File: config.mk
export PLATFORM = ihp-sg13g2
export DESIGN_NAME = serial_adder_ctrl_flat
export DESIGN_NICKNAME = d
export VERILOG_FILES = /design/src/rtl/serial_adder_ctrl_if.sv /design/src/rtl/serial_adder_ctrl.sv /design/src/flat_wrapper.sv
export SDC_FILE = /design/constraint.sdc
export NUM_CORES = 1
export LEC_CHECK = 0
export ABC_AREA = 1
export BUFFER_PORTS_ARGS = -buffer_cell sg13g2_buf_2
export CAP_MARGIN = 30
export CORE_MARGIN = 30
export CORE_UTILIZATION = 42
export DETAILED_ROUTE_END_ITERATION = 8
export SYNTH_ARGS = -nofsm -noshare
export SYNTH_HDL_FRONTEND = slang
export SYNTH_SLANG_ARGS = --single-unit
File: constraint.sdc
create_clock -name clk -period 1.55 [get_ports clk]
set_input_delay 0.155 -clock clk [delete_from_list [all_inputs] [get_ports clk]]
set_output_delay 0.155 -clock clk [all_outputs]
set_load 0.02 [all_outputs]
File: src/rtl/serial_adder_ctrl_if.sv
// Operation request/result bundle for the bit-serial adder controller.
// The requester drives the operands and start; the controller drives status and result.
interface serial_adder_ctrl_if #(
  parameter int WIDTH = 8
);
  logic             start;
  logic [WIDTH-1:0] A;
  logic [WIDTH-1:0] B;
  logic             Cin;
  logic             SUB;
  logic             ready;
  logic             busy;
  logic             done;
  logic [WIDTH-1:0] S;
  logic             Cout;
  logic             OVF;

  modport master (
    output start, A, B, Cin, SUB,
    input  ready, busy, done, S, Cout, OVF
  );

  modport slave (
    input  start, A, B, Cin, SUB,
    output ready, busy, done, S, Cout, OVF
  );
endinterface

File: src/rtl/serial_adder_ctrl.sv
// Bit-serial add/subtract controller: one NAND-only full adder is reused over WIDTH cycles,
// LSB first, behind an IDLE/RUN/DONE handshake with registered result and flags.
module full_adder_nand (
  input  logic i_a,
  input  logic i_b,
  input  logic i_cin,
  output logic o_s,
  output logic o_cout
);
  logic w_n1, w_n2, w_n3, w_x, w_n4, w_n5, w_n6;

  // Classic nine-gate NAND full adder; w_x is a^b.
  assign w_n1   = ~(i_a & i_b);
  assign w_n2   = ~(i_a & w_n1);
  assign w_n3   = ~(i_b & w_n1);
  assign w_x    = ~(w_n2 & w_n3);
  assign w_n4   = ~(w_x & i_cin);
  assign w_n5   = ~(w_x & w_n4);
  assign w_n6   = ~(i_cin & w_n4);
  assign o_s    = ~(w_n5 & w_n6);
  assign o_cout = ~(w_n4 & w_n1);
endmodule

module serial_adder_ctrl #(
  parameter int WIDTH = 8
) (
  input  logic                clk,
  input  logic                rst,
  serial_adder_ctrl_if.slave  bus
);
  localparam int CW = $clog2(WIDTH) + 1;
  localparam logic [CW-1:0] LAST = CW'(WIDTH - 1);
  localparam logic [CW-1:0] ONE  = CW'(1);

  typedef enum logic [1:0] {IDLE = 2'd0, RUN = 2'd1, DONE = 2'd2} state_t;

  state_t           r_state;
  logic [WIDTH-1:0] r_a_sh;
  logic [WIDTH-1:0] r_b_sh;
  logic [WIDTH-1:0] r_sum_sh;
  logic             r_carry;
  logic [CW-1:0]    r_cnt;
  logic [WIDTH-1:0] r_s;
  logic             r_cout;
  logic             r_ovf;
  logic             r_ready;
  logic             r_busy;
  logic             r_done;
  logic             w_s;
  logic             w_cout;

  full_adder_nand u_fa (
    .i_a    (r_a_sh[0]),
    .i_b    (r_b_sh[0]),
    .i_cin  (r_carry),
    .o_s    (w_s),
    .o_cout (w_cout)
  );

  always_ff @(posedge clk) begin
    if (rst) begin
      r_state  <= IDLE;
      r_a_sh   <= '0;
      r_b_sh   <= '0;
      r_sum_sh <= '0;
      r_carry  <= 1'b0;
      r_cnt    <= '0;
      r_s      <= '0;
      r_cout   <= 1'b0;
      r_ovf    <= 1'b0;
      r_ready  <= 1'b1;
      r_busy   <= 1'b0;
      r_done   <= 1'b0;
    end else begin
      case (r_state)
        IDLE: begin
          if (bus.start) begin
            r_state <= RUN;
            r_a_sh  <= bus.A;
            // Subtraction is A + ~B + 1; Cin plays no part there.
            r_b_sh  <= bus.SUB ? ~bus.B : bus.B;
            r_carry <= bus.SUB ? 1'b1 : bus.Cin;
            r_cnt   <= '0;
            r_ready <= 1'b0;
            r_busy  <= 1'b1;
          end
        end
        RUN: begin
          r_carry  <= w_cout;
          r_sum_sh <= {w_s, r_sum_sh[WIDTH-1:1]};
          r_a_sh   <= {1'b0, r_a_sh[WIDTH-1:1]};
          r_b_sh   <= {1'b0, r_b_sh[WIDTH-1:1]};
          r_cnt    <= r_cnt + ONE;
          if (r_cnt == LAST) begin
            // On the MSB, r_carry is the carry into it and w_cout the carry out.
            r_state <= DONE;
            r_s     <= {w_s, r_sum_sh[WIDTH-1:1]};
            r_cout  <= w_cout;
            r_ovf   <= r_carry ^ w_cout;
            r_busy  <= 1'b0;
            r_done  <= 1'b1;
          end
        end
        DONE: begin
          r_state <= IDLE;
          r_done  <= 1'b0;
          r_ready <= 1'b1;
        end
        default: begin
          r_state <= IDLE;
          r_ready <= 1'b1;
          r_busy  <= 1'b0;
          r_done  <= 1'b0;
        end
      endcase
    end
  end

  assign bus.ready = r_ready;
  assign bus.busy  = r_busy;
  assign bus.done  = r_done;
  assign bus.S     = r_s;
  assign bus.Cout  = r_cout;
  assign bus.OVF   = r_ovf;
endmodule
File: src/flat_wrapper.sv
// flat-port wrapper written by rule: the top's interface ports become plain ports
module serial_adder_ctrl_flat 
#(
  parameter int WIDTH = 8
)
  (clk, rst, bus_start, bus_A, bus_B, bus_Cin, bus_SUB, bus_ready, bus_busy, bus_done, bus_S, bus_Cout, bus_OVF);
  serial_adder_ctrl_if #(.WIDTH(WIDTH)) bus_i ();
  input  logic clk;
  input  logic rst;
  input wire logic [$bits(bus_i.start)-1:0] bus_start;
  input wire logic [$bits(bus_i.A)-1:0] bus_A;
  input wire logic [$bits(bus_i.B)-1:0] bus_B;
  input wire logic [$bits(bus_i.Cin)-1:0] bus_Cin;
  input wire logic [$bits(bus_i.SUB)-1:0] bus_SUB;
  output wire logic [$bits(bus_i.ready)-1:0] bus_ready;
  output wire logic [$bits(bus_i.busy)-1:0] bus_busy;
  output wire logic [$bits(bus_i.done)-1:0] bus_done;
  output wire logic [$bits(bus_i.S)-1:0] bus_S;
  output wire logic [$bits(bus_i.Cout)-1:0] bus_Cout;
  output wire logic [$bits(bus_i.OVF)-1:0] bus_OVF;
  assign bus_i.start = bus_start;
  assign bus_i.A = bus_A;
  assign bus_i.B = bus_B;
  assign bus_i.Cin = bus_Cin;
  assign bus_i.SUB = bus_SUB;
  assign bus_ready = bus_i.ready;
  assign bus_busy = bus_i.busy;
  assign bus_done = bus_i.done;
  assign bus_S = bus_i.S;
  assign bus_Cout = bus_i.Cout;
  assign bus_OVF = bus_i.OVF;
  serial_adder_ctrl #(.WIDTH(WIDTH)) u_core (.clk(clk), .rst(rst), .bus(bus_i));
endmodule
==> flow_metrics.tcl, run 1 <==
set metrics [dict create \
    portBuffers 33 \
    wl_metal4_um 80 \
    synth.distinct_cells 23 \
    slew_headroom 0.885 \
    drv_fanout 0 \
    slew_viol_final 0 \
    synth_area_per_cell_um2 16.4 \
    hold_depth 3 \
    h-tree-depth 3 \
    vias_per_cell 4.85 \
    netlist_instances 234 \
    hold_buffers 0 \
    wl_per_cell_um 19.7 \
    fin_skew_ns 0.00448 \
    drive_above_1_share 0.210 \
    min_path_type "in -> reg" \
    num_antenna_cells 0 \
    cp_common_cell "nor2_1" \
    die_w_um 155 \
    gp_congestion 0.496 \
    wl_mm 6.46 \
    worstPathMaxFanout 5 \
    clk_pin_slew_ns 0.05 \
    leakagePower_uw 0.291 \
    synth_area_um2 3830 \
    fp-row-count 25 \
    ir_worst_vdd_mv 2.92 \
    metal2Wirelength_mm 3.45 \
    antenna_found_initial 0 \
    ys_seq_area_frac 0.550 \
    final_cell_mix "dfrbpq_1 (43), tiehi (43), a21oi_1 (39)" \
    io_pins 34 \
    fin_tns_setup_ns 0 \
    worstRegToRegCells 9 \
    crit_chain "inv_4 > nand2_2 > nor2_1 > buf_1 > buf_1 > nand2b_1 > nand2_1 > nor2_1 > nor2_1" \
    cts_root_buf "buf_4" \
    taps 0 \
    setup_viol 0 \
    clock_tree.buffer_depth 2 \
    nFillCells 542 \
    slowest_delay_ns 0.23 \
    antenna_left 0 \
    worstSetupPathDepth 9 \
    hpwl_mm 5.09 \
    multi_input_area_um2 1440 \
    tightest_slew_ns 0.288 \
    hold_viol 0 \
    cpMaxStageDelayCell "dfrbpq_1" \
    grt_use_total 0.0382 \
    status "finished, final reports clean" \
    clock.fmax_ghz 0.861 \
    post-route-period-util 0.750 \
    grt_pass1_wl_mm 10.3 \
    numCtsBuffers 9 \
    startpoint_type "flop" \
    drtIter0Drc 65 \
    drtPass1Iterations 4 \
    placed_cell_area_um2 4420 \
    cts_setup_buffers 0 \
    crit_family "simple AND/OR/NAND/NOR gates" \
    core_um2 8980 \
    grt_max_degree 9 \
    drc_errors 0 \
    ys_ff_latch 43 \
    cts_tree "built" \
    crit_path_end_kind "flop" \
    die_area_um2 24200 \
    overflow 0 \
    initial_core_util 0.426 \
    cap_violations 0 \
    post_cts_resize_count 0 \
    clk_latency_ns 0.22 \
    power_density_nw_per_um2 488 \
    path_class "reg -> reg" \
    final.min_clock_period_ns 1.16 \
    yosysWarnings 1 \
    rsz0062_at_grt "false" \
    nets 346 \
    cts.sinks 43 \
    required_ns 1.65 \
    seq_area_um2 2110 \
    path_buf_inv 3 \
    area.growth.synth_to_final_pct 19.5 \
    via_count 1591 \
    grt_pass1_vias 1735 \
    die_h_um 155 \
    cp_data_arrival_time_ns 1.27 \
    wl_metal3_mm 2.93 \
    final_area_um2 4580 \
]
## worst register-to-register path: cells and delay by family, from the launching register on
family | cells | stage delay [ns]
and+or+nand+nor | 6 | 0.42
DFF | 1 | 0.23
buffers and inverters | 3 | 0.39
## flip-flops by register name, indices dropped and copies added, names as in the netlist
name / flops
u_core.bus.S: 8
u_core.r_a_sh: 8
u_core.r_b_sh: 8
u_core.r_sum_sh: 7
u_core.r_cnt: 4
u_core.r_state: 2
u_core.bus.Cout: 1
u_core.bus.OVF: 1
u_core.bus.busy: 1
u_core.bus.done: 1
u_core.bus.ready: 1
u_core.r_carry: 1
## power by group
group	internal, µW	switching, µW	total (µW)
combinational	66.4	103	170
sequential	1570	24.8	1590
clock	223	245	468
## area by class of cell
class                   instances  area share
flip-flops and latches         43       0.460
multi-input cells             155       0.315
repair buffers                 51      0.0940
tie cells                      43      0.0682
clock buffers                   9      0.0285
inverters                      22      0.0278
clock inverters                 5     0.00595
## worst paths after layout
kind                           start                to  slack, ns
setup / recovery   u_core.r_state[1]    u_core.r_carry       0.39
hold / removal              bus_A[5]  u_core.r_a_sh[5]       0.11
setup reg to reg   u_core.r_state[1]    u_core.r_carry       0.39
hold reg to reg   u_core.r_sum_sh[5]   u_core.bus.S[4]       0.30
## routing by layer
metal,vias to the layer above,share of wire,track usage
Metal2,639,0.53,0.0867
Metal5,-,0,0
Metal3,13,0.45,0.0677
Metal4,0,0.012,0
Metal1,939,-,-
## logic make-up after synthesis
logic type,synth area share
flops,0.550
compound gates,0.150
xor+xnor,0.0341
simple gates,0.193
buf+inv,0.0715
other cells,0.00189
## Yosys cell counts
master	instances	share of area
o21ai_1	23	0.054
xor2_1	1	0.0038
nor2_2	1	0.0028
nand2_1	18	0.034
nand2b_1	2	0.0047
a22oi_1	1	0.0028
nand4_1	1	0.0028
nand2_2	22	0.063
dfrbpq_1	43	0.55
a21oi_1	39	0.092
tiehi	1	0.0019
inv_4	1	0.0028
xnor2_1	8	0.030
buf_8	2	0.012
buf_2	3	0.0071
inv_1	20	0.028
inv_2	1	0.0019
nor2b_2	2	0.0066
nor2b_1	8	0.019
buf_1	6	0.011
buf_4	2	0.0076
nand3_1	11	0.026
nor2_1	18	0.034
## through the flow
stage / utilization / cells / hold slack (ns) / setup slack [ns] / power [µW]
after floorplan: - / 276 / 0.269 / 0.731 / 1730
after global placement: 0.492 / 314 / 0.292 / 0.413 / 1780
after detailed placement: 0.492 / 314 / 0.292 / 0.398 / 1780
after CTS: 0.509 / 328 / 0.0964 / 0.370 / 2250
after global routing: 0.509 / 328 / 0.0943 / 0.302 / 2310
final: 0.509 / 328 / 0.110 / 0.388 / 2230
Power figures use the tool's default switching activity.
==> run 2: changes to the inputs <==
Clock period 1.55 ns to 1.14 ns, I/O delays scaled along.
==> run 2 against run 1 <==
Clock skew decreased by 0.0026 ns. Critical endpoint is now u_core.bus.S[1]. Global-route usage is 0.17 points higher. Combinational power rose by 37%. Final area increased by 0.52%. Critical path depth fell by 2.
==> flow_metrics.tcl, run 2 (synthesized netlist as in run 1, its figures left out) <==
set metrics [dict create \
    antenna_left 0 \
    p_clk_frac 0.210 \
    antenna_found_initial 0 \
    worst_slack_ns 0.143 \
    post-route-period-util 0.874 \
    slew_viol_final 0 \
    leakagePower_uw 0.286 \
    grt_use_total 0.0398 \
    cap_violations 0 \
    portBuffers 33 \
    wl_mm 6.74 \
    drv_fanout 0 \
    die_area_um2 24200 \
    clock.fmax_ghz 1.00 \
    drtIter0Drc 50 \
    clk_latency_ns 0.23 \
    via_count 1600 \
    cts.sinks 43 \
    grt_max_degree 9 \
    path_class "reg -> reg" \
    wl_per_cell_um 20.4 \
    drc_errors 0 \
    initial_core_util 0.426 \
    combPwrFrac 0.077 \
    area.growth.synth_to_final_pct 20.1 \
    fin_skew_ns 0.00186 \
    ir_worst_vdd_mv 5.57 \
    taps 0 \
    startpoint_type "flop" \
    die_h_um 155 \
    wl_metal3_mm 3.03 \
    power_density_nw_per_um2 661 \
    drtPass1Iterations 4 \
    clk_pin_slew_ns 0.04 \
    wl_metal4_um 39 \
    internal-power_uw 2530 \
    numCtsBuffers 9 \
    status "finished, final reports clean" \
    final.min_clock_period_ns 0.997 \
    rsz0062_at_grt "false" \
    tightest_slew_ns 0.232 \
    final_util 0.512 \
    grt_pass1_vias 1723 \
    hold_buffers 0 \
    fp-row-count 25 \
    fin_tns_setup_ns 0 \
    final_cell_mix "dfrbpq_1 (43), tiehi (43), a21oi_1 (39)" \
    nFillCells 559 \
    clock_tree.buffer_depth 2 \
    crit_path_end_kind "flop" \
    nets 348 \
    worstPathMaxFanout 5 \
    io_pins 34 \
    vias_per_cell 4.85 \
    min_path_type "in -> reg" \
    hpwl_mm 5.38 \
    hold_viol 0 \
    num_antenna_cells 0 \
    grt_pass1_wl_mm 10.6 \
    swShare 0.168 \
    power_frac_seq 0.713 \
    pre_cts_ws_ns 0.114 \
    die_w_um 155 \
    switching_power_uw 511 \
    overflow 0 \
    core_um2 8980 \
    top_layer_used "Metal4" \
    cts_root_buf "buf_4" \
    drive_above_1_share 0.224 \
    h-tree-depth 3 \
    cp_data_arrival_time_ns 1.11 \
    required_ns 1.26 \
    setup_viol 0 \
    slew_headroom 0.907 \
    gp_congestion 0.490 \
    cts_tree "built" \
    metal2Wirelength_mm 3.67 \
]
-- run 2: cell types whose count changed in the layout (fill, tap and decap cells not counted), sizes merged --
cell,previous run,this run
buf,60,62
-- run 2: final timing paths --
path | start | to | slack [ns] | cells past startpoint
hold reg to reg | u_core.bus.S[1] | u_core.bus.S[1] | 0.30 | 2
setup / recovery | u_core.r_state[0] | u_core.bus.S[1] | 0.14 | 7
hold / removal | rst | u_core.r_carry | 0.06 | 2
setup reg to reg | u_core.r_state[0] | u_core.bus.S[1] | 0.14 | 7
-- run 2: timing repair --
action                                  4_1_cts  5_1_grt
gates resized for setup                       0        1
setup buffers                                 0        0
endpoints found under the setup margin        0        1
-- run 2: final cells by class --
| class | count | area [µm²] | share of cell area |
|---|---|---|---|
| Multi-Input combinational cell | 155 | 1440 | 0.314 |
| Tie cell | 43 | 312 | 0.0679 |
| Clock buffer | 9 | 131 | 0.0284 |
| Inverter | 22 | 127 | 0.0276 |
| Timing Repair Buffer | 53 | 454 | 0.0986 |
| Sequential cell | 43 | 2110 | 0.458 |
| Clock inverter | 5 | 27.2 | 0.00592 |
-- run 2: power groups by stage --
| stage | Sequential, µW | Combinational [µW] | Clock, µW |
|---|---|---|---|
| 2_1_floorplan | 2190 | 165 | 0 |
| 3_3_place_gp | 2190 | 229 | 0 |
| 3_5_place_dp | 2190 | 233 | 0 |
| 4_1_cts | 2170 | 235 | 665 |
| 5_1_grt | 2170 | 267 | 715 |
| 6_report | 2170 | 233 | 638 |
-- run 2: per-stage QoR --
stage / instance area [µm²] / power, µW / instances / hold WS, ns
floorplan: 4140 / 2350 / 276 / 0.228
global placement: 4440 / 2420 / 316 / 0.292
detailed placement: 4440 / 2430 / 316 / 0.295
CTS: 4600 / 3070 / 330 / 0.0554
global route: 4600 / 3150 / 330 / 0.0384
finish: 4600 / 3040 / 330 / 0.0582
-- run 2: layer usage --
metal / track usage / vias to the layer above
Metal1: - / 940
Metal4: 0 / 0
Metal2: 0.0986 / 650
Metal5: 0 / -
Metal3: 0.0644 / 10
-- run 2: critical path, stage by stage, from the launching register on --
cell      delay, ns
dfrbpq_1       0.23
inv_1          0.06
nor2_2         0.10
nand3_1        0.15
nor2b_2        0.08
buf_1          0.16
nand2_2        0.08
nand2_2        0.03
==> run 3: changes to the inputs <==
Settings changed: CORE_UTILIZATION 42 to 50, PLACE_DENSITY set to 0.73.
Clock period 1.14 ns to 1.2 ns, I/O delays scaled along.
==> run 3 against run 2 <==
Final area fell by 0.12%. Hold slack better by 0.012 ns. Critical path type unchanged. Clock skew increased by 0.00099 ns. Worst setup slack better by 0.0071 ns. Maximum frequency shrank 5.0%. Sequential share of layout area increased by 0.054 points. Register-to-register slack barely moved.
==> flow_metrics.tcl, run 3 (synthesized netlist as in run 1, its figures left out) <==
set metrics [dict create \
    wl_mm 6.52 \
    rsz0062_at_grt "false" \
    num_antenna_cells 0 \
    cp_data_arrival_time_ns 1.15 \
    regToRegStartpoint "u_core.r_state[1]" \
    ir_worst_vdd_mv 4.32 \
    overflow 0 \
    drv_fanout 0 \
    initial_core_util 0.507 \
    slowest_delay_ns 0.22 \
    clock_tree.buffer_depth 2 \
    crit_family "buffers and inverters" \
    io_pins 34 \
    core_um2 7550 \
    via_count 1640 \
    clk_pin_slew_ns 0.04 \
    clock.fmax_ghz 0.953 \
    grt_pass1_wl_mm 10.4 \
    path_buf_inv 2 \
    hold_path.startpoint "rst" \
    post_cts_resize_count 0 \
    crit_path_end_kind "flop" \
    slew_headroom 0.862 \
    gp_congestion 0.503 \
    path_class "reg -> reg" \
    leakagePower_uw 0.198 \
    drtIter0Drc 75 \
    status "finished, final reports clean" \
    antenna_found_initial 0 \
    die_area_um2 21800 \
    antenna_left 0 \
    grt_use_total 0.0430 \
    worstPathMaxFanout 8 \
    fp-row-count 23 \
    die_h_um 148 \
    clk_latency_ns 0.23 \
    numCtsBuffers 9 \
    hpwl_mm 5.08 \
    power_density_nw_per_um2 628 \
    cpMaxStageDelayCell "dfrbpq_1" \
    tightest_slew_ns 0.345 \
    drtPass1Iterations 4 \
    h-tree-depth 3 \
    startpoint_type "flop" \
    hold_viol 0 \
    wl_per_cell_um 19.8 \
    grt_max_degree 9 \
    fin_skew_ns 0.00285 \
    setup_viol 0 \
    cp-startpoint "u_core.r_state[1]" \
    die_w_um 148 \
    grt_pass1_vias 1735 \
    final.min_clock_period_ns 1.05 \
    post-route-period-util 0.875 \
    area.growth.synth_to_final_pct 19.9 \
    fin_tns_setup_ns 0 \
    drive_above_1_share 0.215 \
    cts_root_buf "buf_4" \
    cap_violations 0 \
    vias_per_cell 4.97 \
    cts_setup_buffers 0 \
    cts.sinks 43 \
    portBuffers 33 \
    cts_tree "built" \
    final_cell_mix "dfrbpq_1 (43), tiehi (43), a21oi_1 (39)" \
    min_path_type "in -> reg" \
    hold_buffers 0 \
    required_ns 1.30 \
    nets 348 \
    drc_errors 0 \
    cp_common_cell "a21oi_1" \
    holdWs_ns 0.0700 \
    slew_viol_final 0 \
    taps 0 \
    crit_chain "inv_4 > nand2_2 > nor2_1 > buf_1 > a21oi_1 > a21oi_1" \
]
[run 3: cell count changes in the layout (fill, tap and decap cells not counted)]
cell	delta
buf_2	-3
buf_1	+3
[run 3: path summary, 6_finish.rpt]
path                 endpoint  cells past startpoint  slack (ns)
min reg2reg   u_core.bus.S[0]                      2        0.31
max          u_core.r_a_sh[0]                      6        0.15
min           u_core.bus.done                      2        0.07
max reg2reg  u_core.r_a_sh[0]                      6        0.15
[run 3: cell type report]
class,instances,area [µm²]
clock inverter,5,27.2
tie,43,312
clock buffer,9,131
sequential,43,2110
inverter,22,127
multi-input combinational,155,1440
timing repair buffer,53,448
fill,435,2960
[run 3: layer usage]
layer,share of wire,wire (µm),track usage,vias to the layer above
Metal1,-,-,-,942
Metal2,0.54,3510,0.108,679
Metal3,0.45,2920,0.0686,19
Metal5,0,0,0,-
Metal4,0.015,96,0,0
[run 3: metrics by stage]
step                      power [µW]  std cells  area, µm²   util  setup slack (ns)
after CTS                       2910        330       4590  0.608             0.128
after global placement          2300        316       4440  0.587             0.165
after global routing            2990        330       4590  0.608            0.0563
after floorplan                 2230        276       4140      -             0.381
final                           2880        330       4590  0.608             0.150
after detailed placement        2300        316       4440  0.587             0.153
[run 3: power breakdown]
| part | internal [µW] | switching [µW] |
|---|---|---|
| sequential | 2030 | 32.4 |
| clock | 288 | 317 |
| combinational | 86.7 | 134 |
